<file path="config.mk">
export PLATFORM = ihp-sg13g2
export DESIGN_NAME = output_readout_controller
export DESIGN_NICKNAME = d
export VERILOG_FILES = /design/src/rtl/output_readout_controller.sv
export SDC_FILE = /design/constraint.sdc
export NUM_CORES = 1
export LEC_CHECK = 0
export ABC_CLOCK_PERIOD_IN_PS = 2100
export BUFFER_PORTS_ARGS = -buffer_cell sg13g2_buf_2
export CAP_MARGIN = 25
export CORE_ASPECT_RATIO = 0.75
export CORE_MARGIN = 20
export CORE_UTILIZATION = 45
export CTS_CLUSTER_SIZE = 4
export DETAILED_ROUTE_END_ITERATION = 7
export PLACE_DENSITY = 0.81
export RECOVER_POWER = 50
export REMOVE_ABC_BUFFERS = 1
export SETUP_SLACK_MARGIN = 0.05
export SYNTH_ARGS = -nofsm -noshare
export SYNTH_HDL_FRONTEND = slang
export SYNTH_SLANG_ARGS = --single-unit
</file>
<file path="constraint.sdc">
create_clock -name clk -period 2.1 [get_ports clk]
set_input_delay 0.105 -clock clk [delete_from_list [all_inputs] [get_ports clk]]
set_output_delay 0.105 -clock clk [all_outputs]
set_load 0.01 [all_outputs]
</file>
<file path="src/rtl/output_readout_controller.sv">
// Streams the finished output frame from the 64-bit output RAM to the host
// as two 32-bit beats per word (low half first) over a valid/ready handshake.
module output_readout_controller #(
  parameter int FRAME_WORDS = 38400,
  parameter int ADDR_W      = 16
) (
  input  logic              clk,
  input  logic              reset,
  input  logic              output_ready,
  input  logic              rd_start,
  output logic [ADDR_W-1:0] ram_address,
  input  logic [63:0]       ram_data,
  output logic [31:0]       stream_data,
  output logic              stream_valid,
  input  logic              stream_ready,
  output logic              stream_last,
  output logic              busy,
  output logic              frame_done
);

  typedef enum logic [2:0] {
    IDLE    = 3'd0,
    READ    = 3'd1,
    LATCH   = 3'd2,
    SEND_LO = 3'd3,
    SEND_HI = 3'd4,
    DONE    = 3'd5
  } state_t;

  localparam logic [ADDR_W-1:0] LAST_ADDR = ADDR_W'(FRAME_WORDS - 1);
  localparam logic [ADDR_W-1:0] ADDR_ONE  = ADDR_W'(1);

  state_t      state_r;
  logic [31:0] hold_hi_r;
  logic        beat_accept_s;
  logic        at_last_s;

  // The word address doubles as the word counter, so the last word is known
  // without a separate count.
  assign beat_accept_s = stream_valid && stream_ready;
  assign at_last_s     = (ram_address == LAST_ADDR);

  // Readout sequencer: owns the RAM address and every host-facing output.
  always_ff @(posedge clk) begin
    if (reset) begin
      state_r      <= IDLE;
      hold_hi_r    <= 32'd0;
      ram_address  <= {ADDR_W{1'b0}};
      stream_data  <= 32'd0;
      stream_valid <= 1'b0;
      stream_last  <= 1'b0;
      busy         <= 1'b0;
      frame_done   <= 1'b0;
    end else begin
      frame_done <= 1'b0;
      case (state_r)
        IDLE: begin
          if (rd_start && output_ready) begin
            ram_address <= {ADDR_W{1'b0}};
            busy        <= 1'b1;
            state_r     <= READ;
          end
        end
        READ: begin
          state_r <= LATCH;
        end
        LATCH: begin
          // Only the high half needs holding; the low half goes out now.
          hold_hi_r    <= ram_data[63:32];
          stream_data  <= ram_data[31:0];
          stream_valid <= 1'b1;
          stream_last  <= 1'b0;
          state_r      <= SEND_LO;
        end
        SEND_LO: begin
          if (beat_accept_s) begin
            stream_data <= hold_hi_r;
            stream_last <= at_last_s;
            state_r     <= SEND_HI;
          end
        end
        SEND_HI: begin
          if (beat_accept_s) begin
            stream_valid <= 1'b0;
            stream_last  <= 1'b0;
            if (at_last_s) begin
              frame_done <= 1'b1;
              state_r    <= DONE;
            end else begin
              ram_address <= ram_address + ADDR_ONE;
              state_r     <= READ;
            end
          end
        end
        DONE: begin
          busy        <= 1'b0;
          ram_address <= {ADDR_W{1'b0}};
          state_r     <= IDLE;
        end
        default: begin
          state_r      <= IDLE;
          ram_address  <= {ADDR_W{1'b0}};
          stream_valid <= 1'b0;
          stream_last  <= 1'b0;
          busy         <= 1'b0;
        end
      endcase
    end
  end

endmodule

</file>
# == Word level (Yosys, flattened, before mapping) ==
# Index checks and enable logic that the tools add are counted.
# word_totals
register_bits,87
input_bits,69
output_inout_bits,52
elab_cells,58
# classes
add_sub_neg,1
n_eq_ne,10
n_mux,18
bitwise,6
n_reduce_logical,15
# op_table
cell,n
32-bit one-hot mux with 2 select lines,1
16-bit 2-to-1 mux,3
16-bit one-hot mux with 3 select lines,1
32-bit 2-to-1 mux,1
"16-bit by 1-bit adder with 16-bit output, second input constant",1
"16-bit equality test, second input constant",1
3-bit one-hot mux with 5 select lines,1
3-bit 2-to-1 mux,4
3-bit OR reduction,3
"2-bit != test, second input constant",4
4-bit OR reduction,2
"3-bit by 2-bit equality test with 1-bit output, second input constant",2
"3-bit equality test, second input constant",2
1-bit NOT,6
1-bit one-hot mux with 3 select lines,2
2-bit AND reduction,3
3-bit AND reduction,2
1-bit 2-to-1 mux,4
4-bit AND reduction,1
"3-bit by 1-bit equality test with 1-bit output, second input constant",1
3-bit zero test,1
1-bit logical AND,2
1-bit one-hot mux with 2 select lines,1
2-bit nonzero test,1

# == Longest topological paths before layout ==
# Gate-level depths: netlist of run 1.
# logic_depth
depth_word,4
depth_mapped,8
ltp_nobuf,5

# == Least setup slack after synthesis of run 1 ==
# No wires, ideal clock.
# synth_path
path_type,register to register
from,reg ram_address[3]
to,reg state_r[2]
setup_ps,139
arrival_ps,1040
t_required_ps,1961
slack_ps,921
stages_incl_launch_ff,8
path_buffers,2
period_less_slack_ps,1179
cell_sequence,dfrbpq_1 > nand4_1 > or3_1 > nor3_2 > buf_8 > buf_8 > nor2_1 > a221oi_1
# synth_between
elab_chain_len,4
# synth_rtl
element,line_no,text
from (decl),11,"output logic [ADDR_W-1:0] ram_address,"
from (signal assigned),48,ram_address <= {ADDR_W{1'b0}};
from (signal assigned),59,ram_address <= {ADDR_W{1'b0}};
from (signal assigned),90,ram_address <= ram_address + ADDR_ONE;
16-bit equality test,41,assign at_last_s = (ram_address == LAST_ADDR);
3-bit 2-to-1 mux,86,if (at_last_s) begin
3-bit 2-to-1 mux,83,if (beat_accept_s) begin
3-bit one-hot mux with 5 select lines,56,case (state_r)
to (signal assigned),46,state_r <= IDLE;
to (signal assigned),61,state_r <= READ;
to (signal assigned),88,state_r <= DONE;
to (decl),33,state_t state_r;
# No other way between the ends. The select of a mux whose other input is x is not followed.
# A chain may end at the register's enable or synchronous reset.

# == Worst setup path in the final report of run 1 ==
# layout_path
from,reg ram_address[3]
to,reg ram_address[5]
# layout_between
elab_chain_len,4
word_cells_on_any_way,7
classes_between,add/sub: 1; eq/ne: 2; mux: 3; reduce/logical: 1
# layout_rtl
element,line_no
16-bit by 1-bit adder with 16-bit output,90
16-bit 2-to-1 mux,86
16-bit 2-to-1 mux,83
16-bit one-hot mux with 3 select lines,56
# Parallel ways exist; a longest one is shown, timed or not. The select of a mux whose other input is x is not followed.

==> impl_metrics.yaml, run 1 <==
worst_setup_path:
  worstSetupStartpointType: "flip-flop"
  cp_data_required_time_ns: 2.27
  end_kind: "flip-flop"
  cp.arrival_ns: 1.79
  slowest_delay_ns: 0.26
  path_class: "reg -> reg"
  path_cells: "nand4_1 > or3_1 > nor3_2 > buf_1 > buf_1 > or3_1 > a21oi_1"
  cpMaxStageDelayCell: "nand4_1"
  crit_fanout: 8
global_route:
  metal2_usage: 0.2110
  grt_max_degree: 17
  grtUsagemetal3: 0.1195
  track_usage: 0.08029
  grt_pass1_vias: 4161
  grt_pass1_wl_mm: 27.64
  metal4_usage: 0.0005918
  busiest_layer: "Metal2"
  grt_overflow: 0
  antenna_found_initial: 0
timing:
  final_hold_viol_count: 0
  skew_ns: 0.005356
  setup-tns-final_ns: 0
  slew_headroom: 0.8635
  rsz0062_at_grt: "false"
  setup_violations: 0
  min_period_ns: 1.619
  fin_crit_sh: 0.7711
  drv_fanout: 1
  fmax_mhz: 617.5
  drv_slew: 0
  worstMarginPinSlew_ns: 0.3421
clock_network:
  ctsLongestPathBuffers: 2
  root_buffer: "buf_8"
  postCtsHoldBufs: 31
  cts_buffers: 17
  tritoncts: "done"
  cts.repair.resized: 0
  htreeDepth: 4
  postCtsSetupBuffers: 0
  clk_latency_ns: 0.29
  clk_pin_slew_worst_paths_ns: 0.03
  cts.sinks: 87
power_and_ir_drop:
  power.density_mw_per_mm2: 441.7
  p_leak_uw: 0.4388
  p_total_uw: 4817
  peakVddDrop_mv: 7.134
yosys:
  yosysWarnings: 1
  synth_cell_types: 33
  ys_seq_area_frac: 0.5321
  synth_ff_type: "dfrbpq_1"
  syn_area_per_cell_um2: 16.76
  postSynthCellCount: 478
  synth_area_mm2: 0.008011
  ys_ff_latch: 87
status:
  violations: "fanout limit"
  outcome: "finished with violations"
finish:
  utilization: 0.6476
  multiInputGateArea_mm2: 0.003355
  diodes: 0
  regArea_mm2: 0.004262
  nets: 810
  nFillCells: 849
  final_common_cell: "buf_1"
  final_cell_mix: "93 x buf_1, 87 x dfrbpq_1, 87 x tiehi"
  syn2layout_area_growth_pct: 36.13
  drive_gt1_frac: 0.1217
route:
  firstDrtPassIters: 4
  finalWirelength_mm: 17.73
  vias: 4031
  post_drt_via_cell_ratio: 5.389
  detail_route.wl_per_cell_um: 23.70
  drt-initial-drc-count: 205
  drc: 0
  ant_nets: 0
job:
  cap_violations: 0
die:
  rows: 29
  initial_core_util: 0.4758
  core_area_mm2: 0.01684
  pin_count: 121
  taps: 0
  dieWidth_um: 194.1
  die_area_mm2: 0.03019
  dieHeight_um: 155.5
hold_path:
  hp-class: "in -> reg"
placement:
  hpwl_mm: 13.75
  numPortBuffers: 120
  gp_congestion: 0.5429
[metrics by stage]
| step | hold WS [ns] | area, um2 | setup WS, ns | instances |
|---|---|---|---|---|
| floorplan | 0.1577 | 8295 | 0.4058 | 529 |
| global placement | 0.2768 | 9683 | 0.6367 | 690 |
| detailed placement | 0.2804 | 9683 | 0.5184 | 690 |
| CTS | 0.0006762 | 10990 | 0.5061 | 747 |
| global route | 0.002065 | 10900 | 0.3638 | 748 |
| finish | 0.01561 | 10900 | 0.4806 | 748 |
[critical path, delay by kind of cell (launching register included)]
kind                   cells  cell delay (ns)
DFF                        1             0.24
AOI/OAI and AO/OA          1             0.06
and+or+nand+nor            4             0.79
buffers and inverters      2             0.39
[cells in the mapped netlist (5+ instances only)]
cell       n  area [um2]
buf_1     18       130.6
dfrbpq_1  87        4262
nand3_1    7       63.50
or4_1      5       72.58
nand2_1   76       551.6
nand4_1    8       87.09
nor2_1    73       529.8
and2_1     6       54.43
or3_1     10       127.0
inv_1      8       43.55
nor3_1    34       308.4
mux2_1    33       598.8
o21ai_1   18       163.3
a21oi_1   49       444.5
buf_2     12       108.9
[cell families after synthesis]
logic type,Yosys count,synth area share
AND/OR/NAND/NOR,237,0.2516
flip-flops,87,0.5321
AO/OA/AOI/OAI,74,0.08742
buffers and inverters,43,0.04779
multiplexers,33,0.07475
XOR/XNOR,3,0.005436
other,1,0.0009060
[state kept, by name, summed over array words and instances, names as in the netlist]
| register | cells |
|---|---|
| stream_data | 32 |
| hold_hi_r | 32 |
| state_r | 3 |
| busy | 1 |
| stream_last | 1 |
| stream_valid | 1 |
| ram_address | 16 |
| frame_done | 1 |
[cell type report]
| type | count | area share |
|---|---|---|
| tie | 87 | 0.05790 |
| clock buffer | 17 | 0.06872 |
| timing repair buffer | 193 | 0.1664 |
| clock inverter | 9 | 0.004493 |
| inverter | 8 | 0.003993 |
| sequential | 87 | 0.3909 |
| multi-input combinational | 347 | 0.3077 |
[layer usage]
| layer | share of wire | routed length, um | vias up |
|---|---|---|---|
| Metal5 | 0 | 0 | - |
| Metal4 | 0.022 | 389 | 0 |
| Metal3 | 0.41 | 7256 | 76 |
| Metal2 | 0.57 | 10080 | 1807 |
| Metal1 | - | - | 2148 |
[worst paths after layout]
path | from | endpoint | slack (ns) | cells past startpoint
worst max-delay path | ram_address[3] | ram_address[5] | 0.48 | 7
worst max register to register | ram_address[3] | ram_address[5] | 0.48 | 7
worst min register to register | hold_hi_r[21] | hold_hi_r[21] | 0.30 | 2
worst min-delay path | ram_data[36] | hold_hi_r[4] | 0.02 | 3
[power breakdown]
group	switching (uW)	internal, uW
sequential	66.9	2480
combinational	354	249
clock	519	1150
total	940	3880
(Power assumes the default switching activity.)
==> inputs of run 2 (changes only) <==
--- a/config.mk
+++ b/config.mk
@@ -5,7 +5,7 @@
 export SDC_FILE = /design/constraint.sdc
 export NUM_CORES = 1
 export LEC_CHECK = 0
-export ABC_CLOCK_PERIOD_IN_PS = 2100
+export ABC_CLOCK_PERIOD_IN_PS = 1300
 export BUFFER_PORTS_ARGS = -buffer_cell sg13g2_buf_2
 export CAP_MARGIN = 25
 export CORE_ASPECT_RATIO = 0.75
@@ -13,7 +13,7 @@
 export CORE_UTILIZATION = 45
 export CTS_CLUSTER_SIZE = 4
 export DETAILED_ROUTE_END_ITERATION = 7
-export PLACE_DENSITY = 0.81
+export PLACE_DENSITY = 0.84
 export RECOVER_POWER = 50
 export REMOVE_ABC_BUFFERS = 1
 export SETUP_SLACK_MARGIN = 0.05
==> constraint.sdc (replaced) <==
create_clock -name clk -period 1.3 [get_ports clk]
set_input_delay 0.065 -clock clk [delete_from_list [all_inputs] [get_ports clk]]
set_output_delay 0.065 -clock clk [all_outputs]
set_load 0.01 [all_outputs]
==> impl_metrics.yaml, run 2 (synthesis results as in run 1) <==
status:
  outcome: "finished with violations"
  violations: "fanout limit"
route:
  firstDrtPassIters: 4
  drt-initial-drc-count: 178
  drc: 0
  ant_nets: 0
  post_drt_via_cell_ratio: 5.370
  metal4WireLength_um: 406
  finalWirelength_mm: 18.69
  wl_metal3_mm: 8.179
  vias: 4167
  detail_route.wl_per_cell_um: 24.08
  wl_metal2_mm: 10.10
timing:
  fin_crit_sh: 0.9737
  final_hold_viol_count: 0
  setup-tns-final_ns: 0
  drv_slew: 0
  drv_fanout: 1
  rsz0062_at_grt: "true"
  fmax_mhz: 790.0
  slew_headroom: 0.9004
  skew_ns: 0.002919
  worstMarginPinSlew_ns: 0.2498
  min_period_ns: 1.266
  setup_violations: 0
  fin_ws_ns: 0.03421
finish:
  drive_gt1_frac: 0.1559
  diodes: 0
  final_cell_mix: "100 x buf_1, 87 x tiehi, 85 x dfrbpq_1"
  top_regs: "hold_hi_r x32, stream_data x32, ram_address x16"
  nets: 838
  utilization: 0.6702
  final_common_cell: "buf_1"
  syn2layout_area_growth_pct: 40.86
die:
  dieWidth_um: 194.1
  initial_core_util: 0.4758
  core_area_mm2: 0.01684
  rows: 29
  pin_count: 121
  dieHeight_um: 155.5
  die_area_mm2: 0.03019
  taps: 0
hold_path:
  hp-class: "in -> reg"
  hp-start: "stream_ready"
worst_setup_path:
  crit_fanout: 5
  end_kind: "flip-flop"
  worstSetupStartpointType: "flip-flop"
  critPathLaunch: "state_r[0]"
  cp_data_required_time_ns: 1.47
  cp.arrival_ns: 1.43
  path_class: "reg -> reg"
  r2r-start: "state_r[0]"
power_and_ir_drop:
  peakVddDrop_mv: 7.192
  p_total_uw: 7889
  power.density_mw_per_mm2: 699.1
  p_leak_uw: 0.4230
global_route:
  grt_pass1_wl_mm: 28.39
  grt_pass1_vias: 4203
  antenna_found_initial: 0
  grt_overflow: 0
  track_usage: 0.08327
  grt_max_degree: 17
clock_network:
  clk_pin_slew_worst_paths_ns: 0.03
  root_buffer: "buf_8"
  clk_latency_ns: 0.29
  cts.sinks: 87
  cts_buffers: 17
  tritoncts: "done"
  ctsLongestPathBuffers: 2
  htreeDepth: 4
placement:
  gp_congestion: 0.5461
  numPortBuffers: 120
  post-place-ws_ns: 0.06236
  hpwl_mm: 14.45
job:
  cap_violations: 0
-- run 2: cell count changes in the layout (fill, tap and decap cells not counted), sizes merged --
cell / before / now
dlygate4sd3: 32 / 33
buf: 178 / 205
-- run 2: metal layers --
metal / share of wire / GRT usage / vias up
Metal1: - / - / 2197
Metal2: 0.54 / 0.2095 / 1869
Metal3: 0.44 / 0.1317 / 101
Metal4: 0.022 / 0 / 0
Metal5: 0 / 0 / -
-- run 2: repair_timing --
item	CTS	global route
setup buffers	0	10
endpoints found under the hold margin	34	0
resized for setup	2	20
pin swaps	0	19
hold buffers	33	0
endpoints found under the setup margin	12	60
-- run 2: worst max-delay path: stages, from the launching register on --
cell      delay, ns
dfrbpq_1       0.21
or2_1          0.18
o21ai_1        0.24
nand4_1        0.16
buf_2          0.12
or3_1          0.16
a21oi_2        0.07
-- run 2: metrics by stage --
step / cell area, um2 / instances / hold WS [ns]
after floorplan: 8295 / 529 / 0.1177
after global placement: 9890 / 707 / 0.2378
after detailed placement: 9890 / 707 / 0.2412
after CTS: 11230 / 766 / 0.03196
after global routing: 11280 / 776 / 0.03198
final: 11280 / 776 / 0.03673
-- run 2: path summary, 6_finish.rpt --
path | end | slack (ns) | cells after the start
max | ram_address[12] | 0.03 | 6
min | frame_done | 0.04 | 3
max reg2reg | ram_address[12] | 0.03 | 6
min reg2reg | hold_hi_r[6] | 0.29 | 2
-- run 2: cell type report --
cell class              count  area (um2)
clock inverters             9       48.99
inverters                   8       43.55
flip-flops and latches     87        4266
multi-input cells         347        3387
tie cells                  87       631.4
clock buffers              17       749.3
repair buffers            221        2157
fillers                   817        5554
-- run 2: power breakdown --
| group | internal (uW) | total [uW] | switching [uW] |
|---|---|---|---|
| sequential | 4000 | 4110 | 109 |
| combinational | 469 | 1070 | 597 |
| clock | 1860 | 2710 | 852 |
| total | 6330 | 7890 | 1560 |
==> inputs of run 3 (changes only) <==
--- a/config.mk
+++ b/config.mk
@@ -8,12 +8,15 @@
 export ABC_CLOCK_PERIOD_IN_PS = 1300
 export BUFFER_PORTS_ARGS = -buffer_cell sg13g2_buf_2
 export CAP_MARGIN = 25
+export CELL_PAD_IN_SITES_DETAIL_PLACEMENT = 0
+export CELL_PAD_IN_SITES_GLOBAL_PLACEMENT = 1
 export CORE_ASPECT_RATIO = 0.75
 export CORE_MARGIN = 20
-export CORE_UTILIZATION = 45
+export CORE_UTILIZATION = 39
+export CTS_BUF_LIST = sg13g2_buf_4 sg13g2_buf_8
 export CTS_CLUSTER_SIZE = 4
 export DETAILED_ROUTE_END_ITERATION = 7
-export PLACE_DENSITY = 0.84
+export PLACE_DENSITY = 0.9
 export RECOVER_POWER = 50
 export REMOVE_ABC_BUFFERS = 1
 export SETUP_SLACK_MARGIN = 0.05
==> impl_metrics.yaml, run 3 (synthesis results as in run 1) <==
status:
  outcome: "finished with violations"
  violations: "fanout limit"
timing:
  rsz0062_at_grt: "true"
  drv_slew: 0
  drv_fanout: 1
  setup_violations: 0
  fin_ws_ns: 0.09428
  fin_crit_sh: 0.9275
  slew_headroom: 0.9051
  worstMarginPinSlew_ns: 0.2379
  fmax_mhz: 829.4
  final_hold_viol_count: 0
  hold_slack_ns: 0.01149
  skew_ns: 0.003718
  min_period_ns: 1.206
global_route:
  track_usage: 0.07259
  antenna_found_initial: 0
  grt_pass1_vias: 4269
  grt_pass1_wl_mm: 27.65
  grt_overflow: 0
  grt_max_degree: 17
worst_setup_path:
  path_cells: "or2_1 > o21ai_1 > nand4_1 > buf_2 > or3_1 > a21oi_2"
  end_kind: "flip-flop"
  timing.rr.end: "ram_address[12]"
  cp_data_required_time_ns: 1.41
  cp.arrival_ns: 1.31
  slowest_delay_ns: 0.24
  timing.critical_path.buf_inv: 1
  path_class: "reg -> reg"
  r2r-start: "state_r[0]"
  worst-r2r-setup-slack_ns: 0.09
  crit_family: "simple AND/OR/NAND/NOR gates"
  crit_fanout: 7
  reg2reg_depth: 6
  cpMaxStageDelayCell: "dfrbpq_1"
  worstSetupStartpointType: "flip-flop"
finish:
  final_cell_mix: "112 x buf_1, 87 x tiehi, 86 x dfrbpq_1"
  syn2layout_area_growth_pct: 34.18
  utilization: 0.5382
  fin_cells: 772
  top_regs: "hold_hi_r x32, stream_data x32, ram_address x16"
  diodes: 0
  final_common_cell: "buf_1"
  nets: 834
  drive_gt1_frac: 0.1528
die:
  die_area_mm2: 0.03372
  dieHeight_um: 164.1
  rows: 32
  core_area_mm2: 0.01997
  taps: 0
  pin_count: 121
  dieWidth_um: 205.5
  initial_core_util: 0.4011
hold_path:
  hp-start: "ram_data[34]"
  holdPathStages: 3
  hp-class: "in -> reg"
  hold_end: "hold_hi_r[2]"
placement:
  hpwl_mm: 14.37
  gp_congestion: 0.5632
  numPortBuffers: 120
  post-place-ws_ns: 0.03421
  dp.cells: 720
route:
  drt-initial-drc-count: 179
  firstDrtPassIters: 4
  vias: 4012
  wl_metal3_mm: 8.073
  drc: 0
  wl_metal2_mm: 9.582
  detail_route.wl_per_cell_um: 23.18
  finalWirelength_mm: 17.90
  post_drt_via_cell_ratio: 5.197
  metal4WireLength_um: 237
  ant_nets: 0
clock_network:
  tritoncts: "done"
  htreeDepth: 4
  cts.sinks: 87
  cts_buffers: 17
  clk_latency_ns: 0.23
  clk_pin_slew_worst_paths_ns: 0.03
  ctsLongestPathBuffers: 2
  root_buffer: "buf_8"
power_and_ir_drop:
  peakVddDrop_mv: 8.906
  p_leak_uw: 0.6205
  power.density_mw_per_mm2: 632.1
job:
  cap_violations: 0
run 3: changes by cell type in the layout (fill, tap and decap cells not counted), sizes merged:
cell / previous run / this run
dlygate4sd3: 33 / 19
buf: 205 / 215
run 3: final cells by class:
type | count | area [um2]
flip-flops and latches | 87 | 4264
repair buffers | 217 | 1972
multi-input cells | 347 | 3387
inverters | 8 | 43.55
clock inverters | 9 | 48.99
clock buffers | 17 | 401.0
tie cells | 87 | 631.4
fillers | 1178 | 9224
run 3: power breakdown:
group	switching, uW	internal (uW)
Clock	685	972
Combinational	580	453
Sequential	105	4000
run 3: stage by stage:
stage	area, um2	setup TNS (ns)	power (uW)
floorplan	8295	-13.05	4639
global placement	10000	0	5146
detailed placement	10000	0	5169
CTS	10670	0	6860
global route	10750	0	7081
finish	10750	0	6794
run 3: worst max-delay path by stage:
stage            startpoint  cells past startpoint         endpoint  slack, ns
2_1_floorplan    state_r[1]                      4      stream_last      -0.39
3_3_place_gp   stream_valid                      6  stream_data[10]       0.06
3_5_place_dp     state_r[1]                      7  stream_data[26]       0.03
4_1_cts        stream_valid                      7   stream_data[7]       0.06
5_1_grt          state_r[0]                      6  ram_address[12]       0.02
6_report         state_r[0]                      6  ram_address[12]       0.09
run 3: worst register-to-register path, stage delays in order (launching register included):
cell,delay [ns]
dfrbpq_1,0.24
or2_1,0.19
o21ai_1,0.19
nand4_1,0.15
buf_2,0.11
or3_1,0.14
a21oi_2,0.07
run 3: what timing repair did:
| item | CTS | global route |
|---|---|---|
| setup endpoints to repair | 12 | 75 |
| pin swaps | 1 | 7 |
| hold endpoints to repair | 12 | 7 |
| hold buffers | 12 | 7 |
| setup buffers | 1 | 6 |
| resized for setup | 2 | 10 |
run 3: routing by layer:
| metal | track usage | share of wire | up-vias |
|---|---|---|---|
| Metal1 | - | - | 2197 |
| Metal2 | 0.1779 | 0.54 | 1772 |
| Metal3 | 0.1197 | 0.45 | 41 |
| Metal4 | 0 | 0.013 | 2 |
| Metal5 | 0 | 0.00017 | - |
